`config.mk`:
```
export PLATFORM = asap7
export DESIGN_NAME = pipe_reg_ctrl
export DESIGN_NICKNAME = d
export VERILOG_FILES = /design/src/rtl/pipe_reg_ctrl.sv
export SDC_FILE = /design/constraint.sdc
export NUM_CORES = 1
export LEC_CHECK = 0
export ABC_AREA = 1
export BUFFER_PORTS_ARGS = -buffer_cell BUFx3_ASAP7_75t_R
export CAP_MARGIN = 20
export CORE_MARGIN = 2
export CORE_UTILIZATION = 37
export CORNER = WC
export CTS_CLUSTER_SIZE = 28
export DETAILED_ROUTE_END_ITERATION = 8
export GPL_ROUTABILITY_DRIVEN = 0
export HOLD_SLACK_MARGIN = 10.0
export PLACE_DENSITY = 0.76
export SETUP_SLACK_MARGIN = 20.0
export SYNTH_ARGS = -nofsm -noshare
export SYNTH_HDL_FRONTEND = slang
export SYNTH_SLANG_ARGS = --single-unit
```
`constraint.sdc`:
```
# times in ps, capacitances in fF
create_clock -name clk -period 240 [get_ports clk]
set_input_delay 12 -clock clk [delete_from_list [all_inputs] [get_ports clk]]
set_output_delay 12 -clock clk [all_outputs]
set_load 0.5 [all_outputs]
```
`src/rtl/pipe_reg_ctrl.sv`:
```
// ---------------------------------------------------------------------------
// pipe_reg_ctrl
//   Consumer end of the dual-lane hazard interface. It turns the per-lane
//   stall/flush masks, a taken-branch redirect and an external memory stall
//   into load-enable and clear-to-NOP strobes for both lanes' pipeline
//   registers. It also owns the registered `first` lane-order bit and a
//   sticky stall watchdog.
//
//   Mask bit order: 0 = PC, 1 = IF/ID, 2 = ID/EX, 3 = EX/MEM, 4 = MEM/WB.
//
//   Ports
//     clk            rising-edge clock
//     reset_n        asynchronous active-low reset
//     stall0/flush0  lane0 hold / bubble requests
//     stall1/flush1  lane1 hold / bubble requests
//     branch_flush   taken-branch redirect resolved in EX
//     ext_stall      memory busy, freezes the whole pipe
//     en0/clr0       lane0 register load enables / clear-to-NOP (combinational)
//     en1/clr1       lane1 register load enables / clear-to-NOP (combinational)
//     first          registered, 1 = lane1 holds the older IF/ID instruction
//     deadlock       sticky watchdog flag
//     conflict       sticky flag, same stage both stalled and flushed
//     stall_cycles   performance counter (PC-stall cycles)
//     split_count    performance counter (single-lane splits)
//
//   Build option: define PIPE_REG_CTRL_PERF_EN to build the two performance
//   counters; otherwise both counter outputs are tied to zero.
// ---------------------------------------------------------------------------
module pipe_reg_ctrl #(
    parameter int NUM_PIPE_MASKS = 5,
    parameter int MAX_STALL      = 15,
    parameter int CNT_W          = 16
) (
    input  logic                      clk,
    input  logic                      reset_n,
    input  logic [NUM_PIPE_MASKS-1:0] stall0,
    input  logic [NUM_PIPE_MASKS-1:0] flush0,
    input  logic [NUM_PIPE_MASKS-1:0] stall1,
    input  logic [NUM_PIPE_MASKS-1:0] flush1,
    input  logic                      branch_flush,
    input  logic                      ext_stall,
    output logic [NUM_PIPE_MASKS-1:0] en0,
    output logic [NUM_PIPE_MASKS-1:0] clr0,
    output logic [NUM_PIPE_MASKS-1:0] en1,
    output logic [NUM_PIPE_MASKS-1:0] clr1,
    output logic                      first,
    output logic                      deadlock,
    output logic                      conflict,
    output logic [CNT_W-1:0]          stall_cycles,
    output logic [CNT_W-1:0]          split_count
);

    localparam int PC_BIT    = 0;
    localparam int IF_ID_BIT = 1;
    localparam int ID_EX_BIT = 2;
    localparam int WD_W      = $clog2(MAX_STALL + 1);

    localparam logic [WD_W-1:0] WD_MAX = WD_W'(MAX_STALL);
    localparam logic [NUM_PIPE_MASKS-1:0] MASK_ONE = NUM_PIPE_MASKS'(1);
    // A redirect squashes the two younger stages holding wrong-path work.
    localparam logic [NUM_PIPE_MASKS-1:0] BRANCH_CLR =
        (MASK_ONE << IF_ID_BIT) | (MASK_ONE << ID_EX_BIT);

    logic            hazard_sel_s;
    logic            split0_s;
    logic            split1_s;
    logic            conflict_hit_s;
    logic            wd_qual_s;
    logic [WD_W-1:0] wd_next_s;
    logic [WD_W-1:0] wd_cnt_r;
    logic            first_r;
    logic            deadlock_r;
    logic            conflict_r;

    // Hazard masks only matter when neither freeze nor redirect is active.
    assign hazard_sel_s = ~ext_stall & ~branch_flush;

    // A lane is split when it holds IF/ID while the other lane bubbles it out.
    assign split0_s = hazard_sel_s & stall0[IF_ID_BIT] & ~stall1[IF_ID_BIT] & flush1[IF_ID_BIT];
    assign split1_s = hazard_sel_s & stall1[IF_ID_BIT] & ~stall0[IF_ID_BIT] & flush0[IF_ID_BIT];

    assign conflict_hit_s = hazard_sel_s &
                            ((|(stall0 & flush0)) | (|(stall1 & flush1)) | (split0_s & split1_s));

    // Enable/clear decode in priority order: reset, freeze, redirect, masks.
    always_comb begin
        en0  = '0;
        clr0 = '0;
        en1  = '0;
        clr1 = '0;
        if (!reset_n) begin
            en0  = '0;
            clr0 = '1;
            en1  = '0;
            clr1 = '1;
        end else if (ext_stall) begin
            en0  = '0;
            clr0 = '0;
            en1  = '0;
            clr1 = '0;
        end else if (branch_flush) begin
            en0  = '1;
            clr0 = BRANCH_CLR;
            en1  = '1;
            clr1 = BRANCH_CLR;
        end else begin
            // Stall wins over flush: a held register must keep its content.
            en0  = ~stall0;
            clr0 = flush0 & ~stall0;
            en1  = ~stall1;
            clr1 = flush1 & ~stall1;
        end
    end

    // Both PCs frozen is the cycle the watchdog counts (freeze included).
    assign wd_qual_s = ~en0[PC_BIT] & ~en1[PC_BIT];

    // Next watchdog count: saturating increment on a stalled cycle, else clear.
    always_comb begin
        wd_next_s = '0;
        if (!wd_qual_s) begin
            wd_next_s = '0;
        end else if (wd_cnt_r == WD_MAX) begin
            wd_next_s = wd_cnt_r;
        end else begin
            wd_next_s = wd_cnt_r + WD_W'(1);
        end
    end

    // Lane order, watchdog and sticky flags.
    always_ff @(posedge clk or negedge reset_n) begin
        if (!reset_n) begin
            first_r    <= 1'b1;
            deadlock_r <= 1'b0;
            conflict_r <= 1'b0;
            wd_cnt_r   <= '0;
        end else begin
            wd_cnt_r <= wd_next_s;
            if (wd_next_s == WD_MAX) begin
                deadlock_r <= 1'b1;
            end
            if (conflict_hit_s) begin
                conflict_r <= 1'b1;
            end
            // A simultaneous double split is a conflict and leaves order alone.
            if (ext_stall) begin
                first_r <= first_r;
            end else if (branch_flush) begin
                first_r <= 1'b1;
            end else if (split0_s && !split1_s) begin
                first_r <= 1'b0;
            end else if (split1_s && !split0_s) begin
                first_r <= 1'b1;
            end else begin
                first_r <= first_r;
            end
        end
    end

    assign first    = first_r;
    assign deadlock = deadlock_r;
    assign conflict = conflict_r;

`ifdef PIPE_REG_CTRL_PERF_EN
    logic [CNT_W-1:0] stall_cycles_r;
    logic [CNT_W-1:0] split_count_r;

    // Saturating performance counters; a redirect does not clear them.
    always_ff @(posedge clk or negedge reset_n) begin
        if (!reset_n) begin
            stall_cycles_r <= '0;
            split_count_r  <= '0;
        end else begin
            if (wd_qual_s && (stall_cycles_r != {CNT_W{1'b1}})) begin
                stall_cycles_r <= stall_cycles_r + CNT_W'(1);
            end
            if ((split0_s ^ split1_s) && (split_count_r != {CNT_W{1'b1}})) begin
                split_count_r <= split_count_r + CNT_W'(1);
            end
        end
    end

    assign stall_cycles = stall_cycles_r;
    assign split_count  = split_count_r;
`else
    assign stall_cycles = '0;
    assign split_count  = '0;
`endif

endmodule

```
Word-level counts from Yosys, hierarchy flattened. Index checks and enable logic that the tools add are counted.

Output and inout port bits: 55. Bits of input ports: 24. Word-level logic and storage cells: 56. Register bits: 7.

Multiplexer cells: 17. Eq/ne operators: 2. Reductions and logical operators: 8. $add $sub $neg: 1. Bitwise operators: 24.

Operators by type and width (count): 5-bit two-way mux (12); 5-bit AND (4); 1-bit AND (10); 5-bit NOT (2); 5-bit OR reduction (2); 4-bit equality test (second input constant) (2); 4-bit two-way mux (2); 1-bit NOT (6); 4-bit by 1-bit adder with 4-bit output (second input constant) (1); 1-bit two-way mux (3); 3-bit nonzero test (1); 1-bit logical AND (2); 1-bit zero test (2); 1-bit OR (2); 2-bit AND reduction (1).

Logic depth before layout (Yosys ltp). Gate-level depths: netlist of the first run.

Depth after elaboration: 10. Depth in mapped cells: 6. Depth with buffers taken out: 6.

Worst setup path before layout of the first run. OpenSTA, ideal clock, no wires.

Path type: register to register. From: reg wd_cnt_r[0]. To: reg wd_cnt_r[0]. Setup slack: -24.5 ps. Cell stages (with the launch flop): 5. Clock period less this slack: 264.5 ps. Arrival: 227.9 ps. Cell sequence: DFFASRHQNx1 NOR2x1 INVx1 OR3x1 AOI21x1.

Cells in the longest elaborated chain, start to end: 3. Elaborated cells between the ends (all ways): 4. Those cells by class: add/sub: 1; eq/ne: 1; mux: 2.

Ends and longest elaborated chain: from (decl) (RTL line 70) `logic [WD_W-1:0] wd_cnt_r;`; from (signal assigned) (RTL line 138) `wd_cnt_r <= wd_next_s;`; 4-bit by 1-bit adder with 4-bit output / 4-bit equality test (equally long branches) (RTL line 126, 123); 4-bit two-way mux (*) (RTL line 123) `end else if (wd_cnt_r == WD_MAX) begin`; 4-bit two-way mux (*) (RTL line 121) `if (!wd_qual_s) begin`; named net wd_next_s[0] (RTL line 69) `logic [WD_W-1:0] wd_next_s;`.

Mark *: on every way through the listed nets, which the timed path passes. The rest lies on a longest branch. A chain may end at the register's enable or synchronous reset.

Worst setup path after layout of the first run.
From: reg wd_cnt_r[1]. To: reg wd_cnt_r[2].

Same word-level chain as after synthesis.

==> impl_summary.txt, run 1 <==
----------------------------------------------------
[Die]
  Cell Rows ... 20
  Initial core utilization ... between 40% and 50%
  Die Outline Area ... slightly below 100 sq um
  Number of I/O pins ... 79
  Core Footprint ... 30.91 sq um
  Die outline height ... roughly 10 microns
  Floorplan die width ... approximately 9.8 microns

[Power]
  Static leakage power ... roughly 200 nW
  Logic gate share of total power ... 53.2%
  Clock share of power ... 18.5%
  NetSw ... around 0.044 mW
  Internal Power ... 0.07954 mW
  Total power per unit cell area ... 6777 nW/um^2
  Share of total power in sequential cells ... 28.2%
  Worst voltage drop across the vdd grid ... 4875 uV
  Switching power as a share of total power ... 35.69%

[Route]
  Via density per instance ... 5.055
  Antenna-violating nets left ... 0
  Number of design-rule violations left by the first detailed-router iteration ... 9
  Wirelength per Cell ... approximately 1.7 microns
  Total number of vias ... about 1200
  Number of iterations in the first detailed-routing pass ... 3
  Aggregate routed wire length ... ~400 microns
  DRC violation count after routing ... 0

[Placed design]
  Number of input and output port buffers inserted ... between 40 and 50
  Worst Setup Slack post-DPL ... -18.96 ps
  Final HPWL from detailed placement ... 370.1 microns

[Worst hold path]
  Worst-case hold path end point ... conflict
  Worst hold path depth ... 5
  Type of the most critical hold path ... in2reg
  Min-delay src ... stall0[3]

[Worst setup path]
  Logic depth of the worst register-to-register path ... 4
  Setup slack on the worst flop-to-flop path ... -18 ps
  Endpoint required time on the critical path ... 267 ps
  WP data arrival ... between 200 and 300 ps
  R2r endpoint ... wd_cnt_r[2]
  R2r startpoint ... wd_cnt_r[1]
  Crit Path Class ... reg2reg
  Critical Path Sink Type ... flip-flop
  CP startpoint kind ... flip-flop
  Top fanout value on the critical path ... 3

[STA]
  Time the final worst path needs with I/O delays and setup ... around 260 ps
  Final setup margin ... -17.64 ps
  Number of max-slew violations in the final report ... 0
  Actual slew at the worst max-slew pin ... about 83 ps
  Final Setup Violations ... 4
  Achievable Freq ... 3881 MHz
  Worst slew margin ... 74.15%
  Final count of hold timing violations ... 0
  Final worst path period share ... 107.3%
  Maximum clock skew at final layout ... approximately 3.1 ps
  RSZ-0062 raised after global routing ... true

[Final layout]
  Share of post-route cells with drive strength above 1 ... about 45%
  Number of diodes added for antenna fixing ... 0
  Final core utilization ... 59.20%
  Final-layout fill cell count ... 202
  Most used cells in the layout excluding fill and tap cells ... BUFx3_ASAP7_75t_R (48), TIELOx1_ASAP7_75t_R (32), INVx1_ASAP7_75t_R (19)
  Most common cell after layout, fill and taps aside ... BUFx3_ASAP7_75t_R
  Layout Nets ... 220
  Area growth from synthesis to layout ... 45.93%

[Clocking]
  Root Driver ... BUFx2_ASAP7_75t_R
  Number of clock sinks ... 7
  Clock H-tree levels ... 1
  CTS buffer count ... 3
  Clock-pin transition on the worst setup and hold timing paths ... about 23 ps
  Worst-case clock buffer depth ... 2
  CTS tree ... built
  Worst skew pair latency ... around 54 ps

[Synthesis]
  Post-synthesis instance area ... approximately 13 sq um
  Post-synthesis cell type count ... 25
  Cell type contributing the most total cell area after synthesis ... DFFASRHQNx1_ASAP7_75t_R
  Gate count after technology mapping ... approximately 130
  Avg Cell Area, Syn ... about 0.099 sq um
  Area fraction of the dominant cell type after synthesis ... a little over a fifth
  Total of flip-flops plus latches after synthesis ... 7
  Biggest area contributors in the synthesized netlist ... DFFASRHQNx1_ASAP7_75t_R (21%), BUFx2_ASAP7_75t_R (19%), AO21x1_ASAP7_75t_R (8.4%), INVx1_ASAP7_75t_R (7.3%), AOI22x1_ASAP7_75t_R (5.8%)
  Sequential area share after synthesis ... 21.16%
  Total number of yosys warnings ... 1

[Status]
  Violated checks ... setup timing
  Run status ... finished with violations

[GRT]
  Wire length of the first global-routing pass ... 620 microns
  Total routing usage reported by global routing ... roughly 5.0%
  Number of global-route vias before repair ... 1200
  Pin count of the biggest net entering global routing ... 13
  Total global routing overflow ... 0

[Job]
  Count of maximum capacitance violations ... 0

----------------------------------------------------
[worst max path at each step]
stage / from / to / slack (ps) / depth (start not counted)
after detailed placement: wd_cnt_r[0] / wd_cnt_r[2] / -19 / 4
after floorplan: wd_cnt_r[0] / wd_cnt_r[0] / -24 / 4
after global placement: wd_cnt_r[0] / wd_cnt_r[0] / -8 / 4
after global routing: wd_cnt_r[0] / wd_cnt_r[2] / -20 / 4
final: wd_cnt_r[1] / wd_cnt_r[2] / -18 / 4
after CTS: wd_cnt_r[0] / wd_cnt_r[2] / -17 / 4
[cell families after synthesis]
group / Yosys count / share of synthesized area, %
xor gates and xnor gates: 1 / 1.279
buffers and inverters: 57 / 28.49
AOI/OAI and AO/OA: 34 / 29.07
and+or+nand+nor: 26 / 19.30
other: 2 / 0.6977
DFF: 7 / 21.16
[critical path, cell delays in order (launching register included)]
cell and delay (ps):
DFFASRHQNx1_ASAP7_75t_R 100, NOR2x1_ASAP7_75t_R 32, INVx1_ASAP7_75t_R 22, OR3x1_ASAP7_75t_R 55, AOI21x1_ASAP7_75t_R 22
[power groups by stage]
stage	combinational (mW)	sequential, mW	clock, mW
2_1_floorplan	0.0412	0.0361	0
3_3_place_gp	0.0603	0.0353	0
3_5_place_dp	0.0615	0.0355	0
4_1_cts	0.0628	0.0350	0.0230
5_1_grt	0.0700	0.0353	0.0247
6_report	0.0660	0.0350	0.0229
[stage by stage]
step                instances  hold WS, ps  total power [mW]  area, sq um  setup TNS (ps)
global route              235        15.61            0.1300        18.30          -65.88
CTS                       232        12.94            0.1208        18.02          -47.26
global placement          223        41.12           0.09567        17.36          -24.08
finish                    235        12.44            0.1240        18.30          -45.75
floorplan                 164       -30.84           0.07728        14.16          -61.52
detailed placement        223        42.06           0.09705        17.36          -49.69
[sequential cells by signal, indices dropped and copies added, names as in the netlist]
| register | cells |
|---|---|
| wd_cnt_r | 4 |
| deadlock | 1 |
| first | 1 |
| conflict | 1 |
[metal layers]
layer	part of all wire, %	global-route usage, %	routed length [microns]	up-vias
M1	-	-	-	465
M3	43	9.401	174	116
M4	20	4.868	80	35
M7	0	0	0	-
M5	6.0	2.265	24	0
M2	31	8.185	124	572
M6	0	0	0	0
[cells in the mapped netlist (all sizes together)]
master      n
BUF        33
INV        24
AO21       13
NOR2        9
AND2        7
DFFASRHQN   7
OA21        7
AOI21       5
AOI22       5
AND3        3
NAND2       3
OAI21       3
NAND3       1
OA211       1
OR2         1
OR3         1
OR4         1
TIEHI       1
TIELO       1
XOR2        1
[what timing repair did]
item                                   4_1_cts  5_1_grt
setup endpoints to repair                    5        7
resized for setup                            0        3
pin swaps                                    1        1
cloned                                       0        0
setup buffers                                0        3
hold buffers                                 5        0
endpoints found under the hold margin        8        0
[layout make-up]
type / count / area [sq um] / share of cell area, %
Clock buffer: 4 / 0.2916 / 1.594
Tie cell: 39 / 1.706 / 9.323
Sequential cell: 7 / 2.654 / 14.50
Multi-Input combinational cell: 61 / 6.226 / 34.02
Tap cell: 40 / 1.166 / 6.375
Inverter: 24 / 1.181 / 6.454
Timing Repair Buffer: 60 / 5.074 / 27.73
(Power assumes the default switching activity.)
==> inputs of run 2 (changes only) <==
--- a/config.mk
+++ b/config.mk
@@ -9,13 +9,14 @@
 export BUFFER_PORTS_ARGS = -buffer_cell BUFx3_ASAP7_75t_R
 export CAP_MARGIN = 20
 export CORE_MARGIN = 2
-export CORE_UTILIZATION = 37
+export CORE_UTILIZATION = 38
 export CORNER = WC
+export CTS_BUF_LIST = BUFx2_ASAP7_75t_R BUFx4_ASAP7_75t_R BUFx8_ASAP7_75t_R
 export CTS_CLUSTER_SIZE = 28
 export DETAILED_ROUTE_END_ITERATION = 8
 export GPL_ROUTABILITY_DRIVEN = 0
 export HOLD_SLACK_MARGIN = 10.0
-export PLACE_DENSITY = 0.76
+export PLACE_DENSITY = 0.77
 export SETUP_SLACK_MARGIN = 20.0
 export SYNTH_ARGS = -nofsm -noshare
 export SYNTH_HDL_FRONTEND = slang
==> impl_summary.txt, run 2 (synthesis results as in run 1) <==
----------------------------------------------------
[Placed design]
  Worst Setup Slack post-DPL ... -20.57 ps
  Final HPWL from detailed placement ... 370.2 microns
  Number of input and output port buffers inserted ... 46

[Route]
  Aggregate routed wire length ... slightly above 400 microns
  Number of iterations in the first detailed-routing pass ... 4
  Total number of vias ... between 1000 and 1500
  Wirelength per Cell ... 1.744 microns
  Antenna-violating nets left ... 0
  Number of design-rule violations left by the first detailed-router iteration ... 13
  DRC violation count after routing ... 0
  Via density per instance ... 5.085

[STA]
  Number of max-slew violations in the final report ... 0
  Maximum clock skew at final layout ... approximately 3.0 ps
  Final setup margin ... -24.42 ps
  Worst slew margin ... between 70% and 80%
  Final Setup Violations ... 4
  Final count of hold timing violations ... 0
  Achievable Freq ... about 3800 MHz
  Time the final worst path needs with I/O delays and setup ... ~260 ps
  Final worst path period share ... 110.2%
  Actual slew at the worst max-slew pin ... about 85 ps
  RSZ-0062 raised after global routing ... true

[Die]
  Die Outline Area ... 94.95 sq um
  Cell Rows ... 20
  Floorplan die width ... 9.744 microns
  Initial core utilization ... between 40% and 50%
  Core Footprint ... just over 30 sq um
  Number of I/O pins ... between 70 and 80
  Die outline height ... ~9.7 microns

[Clocking]
  Worst skew pair latency ... roughly 54 ps
  CTS tree ... built
  CTS buffer count ... 3
  Number of clock sinks ... 7
  Worst-case clock buffer depth ... 2
  Number of gates resized after cts ... 0
  Root Driver ... BUFx2_ASAP7_75t_R
  Clock-pin transition on the worst setup and hold timing paths ... around 23 ps
  Clock H-tree levels ... 1

[Final layout]
  Most used cells in the layout excluding fill and tap cells ... BUFx3_ASAP7_75t_R (47), TIELOx1_ASAP7_75t_R (32), INVx1_ASAP7_75t_R (21)
  Number of diodes added for antenna fixing ... 0
  Register area ... ~2.7 sq um
  Final-layout fill cell count ... roughly 200
  Share of post-route cells with drive strength above 1 ... a little over two fifths
  Most flop-heavy register ... wd_cnt_r
  Multi-input logic area ... 6.226 sq um
  Largest register FFs ... 4
  Most common cell after layout, fill and taps aside ... BUFx3_ASAP7_75t_R
  Area growth from synthesis to layout ... 45.00%
  Layout Nets ... 219

[GRT]
  Total global routing overflow ... 0
  Total routing usage reported by global routing ... about 4.9%
  Number of global-route vias before repair ... roughly 1200
  Wire length of the first global-routing pass ... 595 microns
  Pin count of the biggest net entering global routing ... 13

[Worst setup path]
  Setup slack on the worst flop-to-flop path ... -24 ps
  WP data arrival ... roughly 290 ps
  R2r endpoint ... wd_cnt_r[0]
  Top fanout value on the critical path ... 3
  CP startpoint kind ... flip-flop
  Endpoint required time on the critical path ... roughly 260 ps
  Crit Path Class ... reg2reg
  Critical Path Sink Type ... flip-flop
  Logic depth of the worst register-to-register path ... 4
  R2r startpoint ... wd_cnt_r[1]

[Power]
  Total Power Consumption ... 0.1225 mW
  Static leakage power ... 197.5 nW
  Worst voltage drop across the vdd grid ... 3664 uV
  Total power per unit cell area ... slightly below 7000 nW/um^2

[Job]
  Count of maximum capacitance violations ... 0

[Worst hold path]
  Worst-case hold path end point ... conflict
  Min-delay src ... stall0[3]
  Type of the most critical hold path ... in2reg
  Worst hold path depth ... 5

[Status]
  Violated checks ... setup timing
  Run status ... finished with violations

----------------------------------------------------
==> run 2: cell type report <==
cell class	count	area share, %
clock buffer	4	1.604
inverter	24	6.335
multi-input combinational	61	34.24
sequential	7	14.59
tap	40	6.415
tie	39	9.382
timing repair buffer	59	27.43
==> run 2: worst max path at each step <==
| stage | from | to | cells after the start |
|---|---|---|---|
| 4_1_cts | wd_cnt_r[1] | wd_cnt_r[0] | 4 |
| 6_report | wd_cnt_r[1] | wd_cnt_r[0] | 4 |
| 3_3_place_gp | wd_cnt_r[0] | wd_cnt_r[0] | 4 |
| 3_5_place_dp | wd_cnt_r[1] | wd_cnt_r[0] | 4 |
| 5_1_grt | wd_cnt_r[1] | wd_cnt_r[0] | 4 |
| 2_1_floorplan | wd_cnt_r[0] | wd_cnt_r[0] | 4 |
==> run 2: repair_timing <==
action / CTS / global route
endpoints found under the setup margin: 5 / 7
hold buffers: 5 / 0
hold endpoints to repair: 8 / 0
setup buffers: 1 / 2
==> run 2: worst max-delay path, stage by stage, from the launching register on <==
cell	delay, ps
DFFASRHQNx1_ASAP7_75t_R	100
NOR2x1_ASAP7_75t_R	33
INVx1_ASAP7_75t_R	24
OR3x1_ASAP7_75t_R	54
AOI21x1_ASAP7_75t_R	21
==> run 2: power by group <==
part	switching, mW	internal (mW)	total (mW)
clock	0.00959	0.0130	0.0226
sequential	0.00346	0.0313	0.0348
combinational	0.0309	0.0340	0.0651
total	0.0439	0.0784	0.122
==> run 2: per-layer routing <==
metal,up-vias,wire length (microns),GRT usage (%)
M7,-,0,0
M6,0,0,0
M5,0,35,3.370
M4,45,84,5.327
M3,120,184,9.492
M2,562,102,6.466
M1,463,-,-
==> run 2: stage by stage <==
step / hold WS, ps / instances / setup TNS, ps / instance area [sq um] / util, %
after floorplan: -30.84 / 164 / -61.52 / 14.16 / -
after global placement: 42.81 / 222 / -30.84 / 17.29 / 56.48
after detailed placement: 41.86 / 222 / -57.88 / 17.29 / 56.48
after CTS: 12.96 / 232 / -59.45 / 18.04 / 58.90
after global routing: 12.40 / 234 / -86.80 / 18.18 / 59.38
final: 13.35 / 234 / -70.42 / 18.18 / 59.38
